### src/rtl/sobel_pkg.sv
// Shared definitions for the Sobel filter datapath and its frame capture
// back end: default geometry, capture FSM states and error codes.
package sobel_pkg;

  localparam int WIDTH_DEF      = 8;
  localparam int IMG_WIDTH_DEF  = 256;
  localparam int IMG_HEIGHT_DEF = 256;
  localparam int OUT_WIDTH_DEF  = IMG_WIDTH_DEF - 2;
  localparam int OUT_HEIGHT_DEF = IMG_HEIGHT_DEF - 2;
  localparam int ADDR_W_DEF     = 16;
  localparam int CSUM_W         = 24;

  typedef enum logic [2:0] {
    ST_IDLE,
    ST_ARMED,
    ST_CAPTURE,
    ST_DONE,
    ST_ERROR
  } cap_state_e;

  localparam logic [1:0] ERR_NONE     = 2'd0;
  localparam logic [1:0] ERR_SHORT    = 2'd1;
  localparam logic [1:0] ERR_OVERFLOW = 2'd2;

endpackage

### src/rtl/raster_counter.sv
// Raster-order column/row counter with a running linear address
// (row*COLS+col), end-of-line and end-of-frame flags for the current position.
module raster_counter #(
  parameter int COLS   = 254,
  parameter int ROWS   = 254,
  parameter int ADDR_W = 16
) (
  input  logic              clk,
  input  logic              rst,
  input  logic              clear,
  input  logic              step,
  output logic [ADDR_W-1:0] col,
  output logic [ADDR_W-1:0] row,
  output logic [ADDR_W-1:0] addr,
  output logic              line_end,
  output logic              frame_end
);

  logic [ADDR_W-1:0] col_q, col_d;
  logic [ADDR_W-1:0] row_q, row_d;
  logic [ADDR_W-1:0] addr_q, addr_d;

  assign line_end  = (col_q == ADDR_W'(COLS - 1));
  assign frame_end = line_end && (row_q == ADDR_W'(ROWS - 1));

  always_comb begin
    // NOTE: every _d gets a hold value first so no path through this block infers a latch.
    col_d  = col_q;
    row_d  = row_q;
    addr_d = addr_q;
    if (clear) begin
      col_d  = '0;
      row_d  = '0;
      addr_d = '0;
    end else if (step) begin
      if (frame_end) begin
        col_d  = '0;
        row_d  = '0;
        addr_d = '0;
      end else if (line_end) begin
        col_d  = '0;
        row_d  = row_q + ADDR_W'(1);
        addr_d = addr_q + ADDR_W'(1);
      end else begin
        col_d  = col_q + ADDR_W'(1);
        addr_d = addr_q + ADDR_W'(1);
      end
    end
  end

  always_ff @(posedge clk) begin
    if (rst) begin
      col_q  <= '0;
      row_q  <= '0;
      addr_q <= '0;
    end else begin
      col_q  <= col_d;
      row_q  <= row_d;
      addr_q <= addr_d;
    end
  end

  assign col  = col_q;
  assign row  = row_q;
  assign addr = addr_q;

endmodule

### src/rtl/sobel_frame_capture.sv
// Captures the Sobel filter's raster output stream into a single-port frame
// RAM, checking frame length and keeping a 24-bit running checksum.
module sobel_frame_capture
  import sobel_pkg::*;
#(
  parameter int WIDTH      = WIDTH_DEF,
  parameter int OUT_WIDTH  = OUT_WIDTH_DEF,
  parameter int OUT_HEIGHT = OUT_HEIGHT_DEF,
  parameter int ADDR_W     = ADDR_W_DEF
) (
  input  logic              clk,
  input  logic              rst,
  input  logic              arm,
  input  logic [WIDTH-1:0]  pixel_in,
  input  logic              valid_in,
  input  logic              done_in,
  output logic              wr_en,
  output logic [ADDR_W-1:0] wr_addr,
  output logic [WIDTH-1:0]  wr_data,
  output logic              busy,
  output logic              frame_done,
  output logic              frame_err,
  output logic [1:0]        err_code,
  output logic [ADDR_W:0]   pix_count,
  output logic [CSUM_W-1:0] checksum
);

  logic              cnt_clear, cnt_step;
  logic [ADDR_W-1:0] cnt_col, cnt_row, cnt_addr;
  logic              cnt_line_end, cnt_frame_end;

  raster_counter #(
    .COLS  (OUT_WIDTH),
    .ROWS  (OUT_HEIGHT),
    .ADDR_W(ADDR_W)
  ) u_raster_counter (
    .clk      (clk),
    .rst      (rst),
    .clear    (cnt_clear),
    .step     (cnt_step),
    .col      (cnt_col),
    .row      (cnt_row),
    .addr     (cnt_addr),
    .line_end (cnt_line_end),
    .frame_end(cnt_frame_end)
  );

  // Position outputs serve the pixel feeder; capture only needs the address.
  logic unused_cnt;
  assign unused_cnt = ^{cnt_col, cnt_row, cnt_line_end};

  cap_state_e        state_q, state_d;
  logic              wr_en_q, wr_en_d;
  logic [ADDR_W-1:0] wr_addr_q, wr_addr_d;
  logic [WIDTH-1:0]  wr_data_q, wr_data_d;
  logic              busy_q, busy_d;
  logic              frame_done_q, frame_done_d;
  logic              frame_err_q, frame_err_d;
  logic [1:0]        err_code_q, err_code_d;
  logic [ADDR_W:0]   pix_count_q, pix_count_d;
  logic [CSUM_W-1:0] checksum_q, checksum_d;

  always_comb begin
    state_d      = state_q;
    wr_en_d      = 1'b0;
    wr_addr_d    = wr_addr_q;
    wr_data_d    = wr_data_q;
    frame_done_d = 1'b0;
    frame_err_d  = frame_err_q;
    err_code_d   = err_code_q;
    pix_count_d  = pix_count_q;
    checksum_d   = checksum_q;
    cnt_clear    = 1'b0;
    cnt_step     = 1'b0;

    case (state_q)
      ST_IDLE, ST_DONE, ST_ERROR: begin
        if (arm) begin
          state_d     = ST_ARMED;
          cnt_clear   = 1'b1;
          pix_count_d = '0;
          checksum_d  = '0;
          frame_err_d = 1'b0;
          err_code_d  = ERR_NONE;
        end else if (state_q == ST_DONE && valid_in) begin
          state_d     = ST_ERROR;
          frame_err_d = 1'b1;
          if (err_code_q == ERR_NONE) err_code_d = ERR_OVERFLOW;
        end
      end
      ST_ARMED, ST_CAPTURE: begin
        if (valid_in) begin
          cnt_step    = 1'b1;
          wr_en_d     = 1'b1;
          wr_addr_d   = cnt_addr;
          wr_data_d   = pixel_in;
          pix_count_d = pix_count_q + (ADDR_W + 1)'(1);
          checksum_d  = checksum_q + CSUM_W'(pixel_in);
          state_d     = ST_CAPTURE;
          // The pixel counts first; a done on the final pixel is a clean end.
          if (cnt_frame_end) begin
            state_d      = ST_DONE;
            frame_done_d = 1'b1;
          end else if (done_in) begin
            state_d     = ST_ERROR;
            frame_err_d = 1'b1;
            if (err_code_q == ERR_NONE) err_code_d = ERR_SHORT;
          end
        end else if (state_q == ST_CAPTURE && done_in) begin
          state_d     = ST_ERROR;
          frame_err_d = 1'b1;
          if (err_code_q == ERR_NONE) err_code_d = ERR_SHORT;
        end
      end
      default: state_d = ST_IDLE;
    endcase

    busy_d = (state_d == ST_ARMED) || (state_d == ST_CAPTURE);
  end

  always_ff @(posedge clk) begin
    // NOTE: state is updated with <= so every flop samples the pre-edge values.
    if (rst) begin
      state_q      <= ST_IDLE;
      wr_en_q      <= 1'b0;
      wr_addr_q    <= '0;
      wr_data_q    <= '0;
      busy_q       <= 1'b0;
      frame_done_q <= 1'b0;
      frame_err_q  <= 1'b0;
      err_code_q   <= ERR_NONE;
      pix_count_q  <= '0;
      checksum_q   <= '0;
    end else begin
      state_q      <= state_d;
      wr_en_q      <= wr_en_d;
      wr_addr_q    <= wr_addr_d;
      wr_data_q    <= wr_data_d;
      busy_q       <= busy_d;
      frame_done_q <= frame_done_d;
      frame_err_q  <= frame_err_d;
      err_code_q   <= err_code_d;
      pix_count_q  <= pix_count_d;
      checksum_q   <= checksum_d;
    end
  end

  assign wr_en      = wr_en_q;
  assign wr_addr    = wr_addr_q;
  assign wr_data    = wr_data_q;
  assign busy       = busy_q;
  assign frame_done = frame_done_q;
  assign frame_err  = frame_err_q;
  assign err_code   = err_code_q;
  assign pix_count  = pix_count_q;
  assign checksum   = checksum_q;

endmodule

### config.mk
export PLATFORM = ihp-sg13g2
export DESIGN_NAME = sobel_frame_capture
export DESIGN_NICKNAME = d
export VERILOG_FILES = /design/src/rtl/sobel_pkg.sv /design/src/rtl/raster_counter.sv /design/src/rtl/sobel_frame_capture.sv
export SDC_FILE = /design/constraint.sdc
export NUM_CORES = 1
export LEC_CHECK = 0
export CORE_ASPECT_RATIO = 1.2
export CORE_MARGIN = 35
export CORE_UTILIZATION = 30
export CTS_CLUSTER_SIZE = 7
export DETAILED_ROUTE_END_ITERATION = 8
export DONT_BUFFER_PORTS = 1
export GPL_TIMING_DRIVEN = 0
export HOLD_SLACK_MARGIN = 0.05
export PLACE_DENSITY = 0.54
export SYNTH_ARGS = -nofsm -noshare
export SYNTH_HDL_FRONTEND = slang
export SYNTH_SLANG_ARGS = --single-unit
### constraint.sdc
create_clock -name clk -period 2.2 [get_ports clk]
set_clock_uncertainty 0.15 [all_clocks]
set_input_delay 0.22 -clock clk [delete_from_list [all_inputs] [get_ports clk]]
set_output_delay 0.22 -clock clk [all_outputs]
set_load 0.05 [all_outputs]
==> out/results.ini, run 1 <==
[timing]
drv_fanout=1
period_share_pct=92.4
max_freq_ghz=0.492
tightestPinTransition_ns=0.389
period_minus_slack_ns=2.03
relSlewSlack_pct=84.5
hold_ws_ns=0.0837
final_hold_viol_count=0
setup_violations=0
slew_viol_final=0
setup_ws_ns=0.167
finalSetupTns_ns=0

[logic_synthesis]
ys_warn_count=1
ys_seq_area_share_pct=51.3
ys_types=33
ys.flop_type=dfrbpq_1
ys_ff_latch=122
syn_inst=725
synthesis.area_um2=11700
syn_avg_cell_area_um2=16.1

[placed_design]
hpwl_um=19300
gp_congestion=0.514
placed_cells=872
portBuffers=0
dp_slack_ns=-0.0441

[floorplanning]
floorplan.initialDensity_pct=30.7
die_x_um=250
rows=56
io_pins=84
chipHeight_um=286
die_area_um2=71500
core-area_um2=38000
nWellTaps=0

[detailed_routing]
viasPerCell=5.53
routed-wl-metal3_um=11000
ant_nets=0
drc=0
firstDrtPassIters=4
routed_wl_um=24800
wire_per_inst_um=26.1
route.metal4.wl_um=270
dr_total_vias=5234
wl_metal2_um=13500
drtIter0Drc=207

[pwr]
p_leak_nw=1530
clockPowerShare_pct=47.5
irDropWorstVdd_v=0.00850
comb_power_share_pct=3.8
p_switching_mw=1.07
swShare_pct=16.8
power_frac_seq_pct=48.7
p_int_mw=5.28
p_per_area_nw_per_um2=437

[critical_path]
r2r-end=checksum[23]
regToRegSetupSlack_ns=0.17
rr_startpoint=checksum[0]
crit_fanout=8
r2r_cells=10
path_class=register to register
start_kind=register
cp_data_arrival_time_ns=2.13
required_ns=2.30
endpoint_kind=register

[grt]
grt_overflow=0
grtUsagemetal3_pct=7.54
grt_max_degree=17
grt_pass1_wl_um=37300
grt_antenna_before_repair=0
grtUsageTotal_pct=4.64
grt_use_metal4_pct=0
top_usage_layer=Metal2
metal2_usage_pct=11.4
grt_pass1_vias=5274

[cells_and_area]
fin_cells=947
final_nets=956
area_growth_pct=24.6
final_core_util_pct=38.2
layout_common_cells=dfrbpq_1, tiehi, nor2_1, nand2_1, buf_1
drive_gt1_share_pct=7.92
num_antenna_cells=0

[outcome]
violations=max-fanout violations
outcome=complete, but fails checks

[clock_tree]
clk_latency_ns=0.37
tritoncts=built
clockRootBuffer=buf_8
clock_sink_count=122
path_clk_slew_ns=0.02
cts_buffers=49
htree_levels=5
clockBufferDepth=3

[hold_path]
whs_endpoint=state_q[0]
hp-class=input pin to register
hold_depth=4
hold_start=valid_in

[flow_run]
drv_cap=0

==> per-layer routing <==
layer   share of wire (%)  vias up
Metal3                 44       38
Metal5              0.016        -
Metal4                1.1        2
Metal1                  -     2837
Metal2                 54     2357
==> power groups by stage <==
stage,Clock (mW),Combinational (mW),Sequential [mW]
3_5_place_dp,0,0.219,3.12
4_1_cts,3.06,0.237,3.10
6_report,3.01,0.244,3.09
5_1_grt,3.18,0.277,3.10
2_1_floorplan,0,0.153,3.11
3_3_place_gp,0,0.204,3.12
==> worst max path at each step <==
stage | depth (start not counted) | slack (ns) | from | to
final | 10 | 0.17 | checksum[0] | checksum[23]
after floorplan | 10 | 0.46 | checksum[0] | checksum[17]
after detailed placement | 12 | -0.04 | state_q[0] | u_raster_counter.row[5]
after global placement | 10 | 0.16 | checksum[0] | checksum[23]
after global routing | 13 | -0.008 | state_q[0] | u_raster_counter.row[4]
after CTS | 12 | 0.02 | state_q[0] | u_raster_counter.row[5]
==> sequential cells by signal, indices dropped and copies added, names as in the netlist, 2 cells and up <==
signal / cells
checksum: 24
pix_count: 17
u_raster_counter.addr: 16
u_raster_counter.col: 16
u_raster_counter.row: 16
wr_addr: 16
wr_data: 8
state_q: 3
err_code: 2
==> layout make-up <==
class                      instances  area [µm²]
buffer                            49         390
clock buffer                      49        1500
clock inverter                     6        32.7
fill                            2437       23500
inverter                          18        98.0
multi-input combinational        535        5200
sequential                       122        5980
tie                              122         885
timing repair buffer              46         441
==> timing repair <==
item	in CTS	in global routing
hold endpoints to repair	23	0
setup buffers	0	9
pin swaps	0	3
resized for setup	1	3
setup endpoints to repair	9	28
hold buffers	11	0
==> Yosys cell counts, types with 16 or more instances <==
master,number,area share [%]
a21oi_1,53,4.1
and2_1,17,1.3
buf_1,36,2.2
dfrbpq_1,122,51
inv_1,18,0.84
nand2_1,98,6.1
nand2b_1,17,1.3
nand3_1,27,2.1
nand4_1,25,2.3
nor2_1,114,7.1
nor3_1,16,1.2
o21ai_1,22,1.7
xnor2_1,31,3.9
xor2_1,43,5.4
==> per-stage QoR <==
step | power [mW] | area, µm²
finish | 6.35 | 14500
global route | 6.56 | 14500
floorplan | 3.26 | 12500
global placement | 3.32 | 12500
CTS | 6.39 | 14400
detailed placement | 3.34 | 12700
==> cell families (layout without fill, tap and decap cells) <==
logic type | Yosys count | after routing | synth area share (%)
buf+inv | 67 | 168 | 4.19
other cells | 1 | 122 | 0.0622
mux | 5 | 5 | 0.778
flops | 122 | 122 | 51.3
simple gates | 360 | 360 | 26.4
xor+xnor | 74 | 74 | 9.21
compound gates | 96 | 96 | 8.07
==> worst max-delay path, cell delays in order, from the launching register on <==
cell and delay, ns:
dfrbpq_1 0.37, a22oi_1 0.17, o21ai_1 0.12, buf_2 0.13
a21o_1 0.13, a221oi_1 0.09, buf_2 0.15, o21ai_1 0.15
buf_2 0.15, nand4_1 0.15, mux2_1 0.16
No activity file was read; power rests on OpenSTA's default activity.
==> run 2, diff against run 1 <==
CELL_PAD_IN_SITES_DETAIL_PLACEMENT = 1   (was unset)
CELL_PAD_IN_SITES_GLOBAL_PLACEMENT = 1   (was unset)
PLACE_DENSITY = 0.62   (was 0.54)
SKIP_CTS_REPAIR_TIMING = 1   (was unset)
==> run 2 against run 1 <==
  * The flow still finishes with violations (max-fanout violations)
  * Worst hold slack got worse by 0.051 ns
  * Non-clock buffer count rose by 1
  * Combinational power rose by 3%
  * Sequential share of layout area barely moved
  * Largest cell class unchanged
==> out/results.ini, run 2 (synthesis gave the netlist of run 1 again) <==
[outcome]
outcome=complete, but fails checks  ; unchanged
violations=max-fanout violations  ; unchanged

[critical_path]
required_ns=2.30  ; about the same
start_kind=register  ; unchanged
cp_slowest_cell=dfrbpq_1  ; unchanged
slowest_delay_ns=0.37  ; about the same
timing.critical_path.buf_inv=3  ; unchanged
cp_num_cells=10  ; unchanged
cp_data_arrival_time_ns=2.12  ; was 2.13 ns
path_delay_family=compound AO/OA/AOI/OAI gates  ; unchanged
cpMostUsedCell=buf_2  ; unchanged
crit_fanout=8  ; unchanged
path_cells=a22oi_1 -> o21ai_1 -> buf_2 -> a21o_1 -> a221oi_1 -> buf_2 -> o21ai_1 -> buf_2 -> nand4_1 -> mux2_1  ; unchanged
path_class=register to register  ; unchanged
r2r_cells=10  ; unchanged
endpoint_kind=register  ; unchanged

[clock_tree]
clockRootBuffer=buf_8  ; unchanged
htree_levels=5  ; unchanged
clk_latency_ns=0.37  ; about the same
clock_sink_count=122  ; unchanged
cts_buffers=49  ; unchanged
clockBufferDepth=3  ; unchanged
tritoncts=built  ; unchanged
path_clk_slew_ns=0.02  ; about the same

[pwr]
p_per_area_nw_per_um2=439  ; was 437 nW/µm²
p_leak_nw=1450  ; was 1530 nW
irDropWorstVdd_v=0.0135  ; was 0.00850 V

[timing]
slew_viol_final=0  ; unchanged
period_share_pct=91.9  ; was 92.4%
drv_fanout=1  ; unchanged
tightestPinTransition_ns=0.540  ; was 0.389 ns
period_minus_slack_ns=2.02  ; was 2.03 ns
relSlewSlack_pct=78.5  ; was 84.5%
final_hold_viol_count=0  ; unchanged
finalSetupTns_ns=0  ; unchanged
rsz0062_at_grt=no
max_freq_ghz=0.495  ; was 0.492 GHz
setup_violations=0  ; unchanged

[cells_and_area]
drive_gt1_share_pct=8.33  ; was 7.92%
postLayoutCellArea_um2=14500  ; about the same
final_common_cell=tiehi
num_antenna_cells=0  ; unchanged
area_growth_pct=24.6  ; about the same
largest_reg_flops=24  ; unchanged
layout_common_cells=tiehi, dfrbpq_1, nor2_1, nand2_1, buf_1  ; was dfrbpq_1, tiehi, nor2_1, nand2_1, buf_1
n_fill_cell=2702  ; was 2437
final_nets=957  ; was 956

[detailed_routing]
firstDrtPassIters=4  ; unchanged
routed_wl_um=26700  ; was 24800 µm
wire_per_inst_um=28.1  ; was 26.1 µm
drc=0  ; unchanged
drtIter0Drc=178  ; was 207
dr_total_vias=5237  ; was 5234
ant_nets=0  ; unchanged
viasPerCell=5.52  ; was 5.53

[placed_design]
post_dp_cell_area_um2=12700  ; unchanged
hpwl_um=20600  ; was 19300 µm
gp_congestion=0.503  ; was 0.514
portBuffers=0  ; unchanged

[grt]
grt_pass1_vias=5512  ; was 5274
grt_pass1_wl_um=39800  ; was 37300 µm
grt_overflow=0  ; unchanged
grt_antenna_before_repair=0  ; unchanged
grtUsageTotal_pct=4.90  ; was 4.64%
grt_max_degree=17  ; unchanged

[floorplanning]
die_x_um=250  ; unchanged
floorplan.initialDensity_pct=30.7  ; unchanged
core-area_um2=38000  ; unchanged
die_area_um2=71500  ; unchanged
io_pins=84  ; unchanged
rows=56  ; unchanged
nWellTaps=0  ; unchanged
chipHeight_um=286  ; unchanged

[flow_run]
drv_cap=0  ; unchanged

[hold_path]
hp-class=input pin to register  ; unchanged
hold_depth=6  ; was 4

run 2: cell types whose count changed in the layout (fill, tap and decap cells not counted), sizes merged:
| cell | delta |
|---|---|
| buf | +1 |
run 2: path summary, 6_finish.rpt:
kind,endpoint,slack (ns),start
worst max-delay path,checksum[23],0.18,checksum[0]
worst min-delay path,frame_err,0.03,done_in
worst max register to register,checksum[23],0.18,checksum[0]
worst min register to register,wr_addr[1],0.15,u_raster_counter.addr[1]
run 2: stage by stage:
stage / power, mW / util, % / hold slack, ns / std cells / setup WS, ns
floorplan: 3.26 / - / 0.123 / 846 / 0.464
global placement: 3.33 / 33.0 / 0.134 / 846 / 0.133
detailed placement: 3.35 / 33.5 / 0.136 / 872 / -0.120
CTS: 6.40 / 37.5 / -0.209 / 927 / -0.127
global route: 6.58 / 38.2 / 0.0521 / 948 / 0.00252
finish: 6.38 / 38.2 / 0.0323 / 948 / 0.178
run 2: routing by layer:
metal,vias up,GRT usage (%),wire [µm]
Metal5,-,0,0
Metal4,0,0,287
Metal3,47,7.67,11300
Metal2,2348,12.4,15000
Metal1,2842,-,-
run 2: worst register-to-register path, stage delays in order, from the launching register on:
cell and delay [ns]:
dfrbpq_1 0.37, a22oi_1 0.17, o21ai_1 0.12, buf_2 0.12, a21o_1 0.13, a221oi_1 0.11, buf_2 0.16, o21ai_1 0.14
buf_2 0.14, nand4_1 0.15, mux2_1 0.17
run 2: report_power, final:
part	total (mW)	switching [mW]	internal, mW
sequential	3.09	0.0543	3.04
clock	3.03	0.872	2.16
combinational	0.252	0.169	0.0832
run 2: cell type report:
type	count	area, µm²	area share, %
multi-input cells	535	5190	35.7
plain buffers	49	390	2.68
inverters	18	98.0	0.674
clock buffers	49	1500	10.3
clock inverters	6	32.7	0.225
flip-flops and latches	122	5980	41.1
tie cells	122	885	6.09
repair buffers	47	452	3.11
==> run 3, diff against run 2 <==
CTS_BUF_LIST = sg13g2_buf_2   (was unset)
==> run 3 against run 2 <==
  * The run still ends with max-fanout violations unresolved
  * Fmax is 0.75% lower
  * Worst hold slack better by 0.037 ns
  * Die area stayed put
  * Power is 32% lower
  * Flip-flop and latch count stayed put
  * Critical path depth stayed put
  * Cell count is 0.11% higher
  * Critical path type unchanged
  * Largest power group unchanged
  * Highest routed layer unchanged
==> out/results.ini, run 3 (synthesis gave the netlist of run 1 again) <==
[pwr]
irDropWorstVdd_v=0.00937  ; was 0.0135 V
p_total_mw=4.37  ; was 6.38 mW
p_leak_nw=1480  ; was 1450 nW
p_per_area_nw_per_um2=324  ; was 439 nW/µm²

[cells_and_area]
num_antenna_cells=0  ; unchanged
area_growth_pct=15.8  ; was 24.6%
drive_gt1_share_pct=8.43  ; was 8.33%
final_common_cell=tiehi  ; unchanged
n_fill_cell=2788  ; was 2702
largest_reg_flops=24  ; unchanged
final_nets=958  ; was 957
layout_common_cells=tiehi, dfrbpq_1, nor2_1, nand2_1  ; was tiehi, dfrbpq_1, nor2_1, nand2_1, buf_1
multi_input_area_um2=5200  ; was 5190 µm²
fin_cells=949  ; was 948
final_core_util_pct=35.5  ; was 38.2%
seqCellArea_um2=5980  ; unchanged

[clock_tree]
path_clk_slew_ns=0.06  ; was 0.02 ns
clk_latency_ns=0.44  ; was 0.37 ns
clockBufferDepth=3  ; unchanged
cts_buffers=49  ; unchanged
clockRootBuffer=buf_2  ; was buf_8
htree_levels=5  ; unchanged
tritoncts=built  ; unchanged
clock_sink_count=122  ; unchanged

[placed_design]
placed_cells=872  ; unchanged
hpwl_um=20600  ; unchanged
gp_congestion=0.503  ; unchanged
portBuffers=0  ; unchanged

[detailed_routing]
wire_per_inst_um=27.9  ; was 28.1 µm
routed_wl_um=26400  ; was 26700 µm
routed-wl-metal3_um=11400  ; was 11300 µm
drtIter0Drc=165  ; was 178
ant_nets=0  ; unchanged
wl_metal2_um=14900  ; was 15000 µm
firstDrtPassIters=4  ; unchanged
top_layer=Metal4  ; unchanged
viasPerCell=5.44  ; was 5.52
route.metal4.wl_um=157  ; was 287 µm
drc=0  ; unchanged
dr_total_vias=5167  ; was 5237

[outcome]
violations=max-fanout violations  ; unchanged
outcome=complete, but fails checks  ; unchanged

[timing]
drv_fanout=1  ; unchanged
rsz0062_at_grt=no  ; unchanged
hold_ws_ns=0.0691  ; was 0.0323 ns
max_freq_ghz=0.491  ; was 0.495 GHz
relSlewSlack_pct=80.8  ; was 78.5%
setup_violations=0  ; unchanged
final_hold_viol_count=0  ; unchanged
period_minus_slack_ns=2.04  ; was 2.02 ns
period_share_pct=92.6  ; was 91.9%
finalSetupTns_ns=0  ; unchanged
slew_viol_final=0  ; unchanged
tightestPinTransition_ns=0.481  ; was 0.540 ns

[flow_run]
drv_cap=0  ; unchanged

[critical_path]
cp_slowest_cell=dfrbpq_1  ; unchanged
required_ns=2.36  ; was 2.30 ns
path_cells=a22oi_1 -> o21ai_1 -> buf_2 -> a21o_1 -> a221oi_1 -> buf_2 -> o21ai_1 -> buf_2 -> nand4_1 -> mux2_1  ; unchanged
endpoint_kind=register  ; unchanged
start_kind=register  ; unchanged
crit_fanout=8  ; unchanged
cp_data_arrival_time_ns=2.20  ; was 2.12 ns
slowest_delay_ns=0.39  ; was 0.37 ns
path_class=register to register  ; unchanged
cpMostUsedCell=buf_2  ; unchanged

[floorplanning]
core-area_um2=38000  ; unchanged
die_area_um2=71500  ; unchanged
chipHeight_um=286  ; unchanged
io_pins=84  ; unchanged
die_x_um=250  ; unchanged
rows=56  ; unchanged
floorplan.initialDensity_pct=30.7  ; unchanged
nWellTaps=0  ; unchanged

[grt]
grtUsageTotal_pct=4.87  ; was 4.90%
grt_antenna_before_repair=0  ; unchanged
grt_pass1_wl_um=39600  ; was 39800 µm
grt_pass1_vias=5475  ; was 5512
grt_overflow=0  ; unchanged
grt_max_degree=17  ; unchanged

[hold_path]
hp-class=input pin to register  ; unchanged

## run 3: changes by cell type in the layout (fill, tap and decap cells not counted), sizes merged
cell	change
dlygate4sd3	+1
## run 3: cell type report
cell class              count  area share [%]
inverters                  18           0.726
flip-flops and latches    122            44.3
repair buffers             48            3.47
clock buffers              49            3.29
plain buffers              49            2.89
clock inverters             6           0.242
multi-input cells         535            38.5
tie cells                 122            6.56
## run 3: critical path: cells and delay by family (launching register included)
kind / cells / cell delay (ns)
flip-flops: 1 / 0.39
AND/OR/NAND/NOR: 1 / 0.14
AO/OA/AOI/OAI: 5 / 0.63
multiplexers: 1 / 0.17
buffers and inverters: 3 / 0.42
## run 3: layer usage
| layer | GRT usage [%] | vias up |
|---|---|---|
| Metal5 | 0 | - |
| Metal4 | 0 | 0 |
| Metal3 | 7.69 | 28 |
| Metal2 | 12.3 | 2312 |
| Metal1 | - | 2827 |
## run 3: stage by stage
stage,worst slack (ns),area (µm²)
after global routing,0.00624,13500
after global placement,0.133,12500
after CTS,-0.131,13200
final,0.163,13500
after floorplan,0.464,12500
after detailed placement,-0.120,12700
## run 3: final timing paths
check,slack (ns),startpoint,endpoint,cells past startpoint
hold reg to reg,0.14,u_raster_counter.addr[1],wr_addr[1],2
hold / removal,0.07,pixel_in[4],checksum[6],6
setup reg to reg,0.16,checksum[1],checksum[23],10
setup / recovery,0.16,checksum[1],checksum[23],10
## run 3: report_power, final
part | switching [mW] | internal (mW) | total, mW
registers | 0.0541 | 3.02 | 3.07
clock network | 0.596 | 0.445 | 1.04
logic | 0.171 | 0.0841 | 0.255
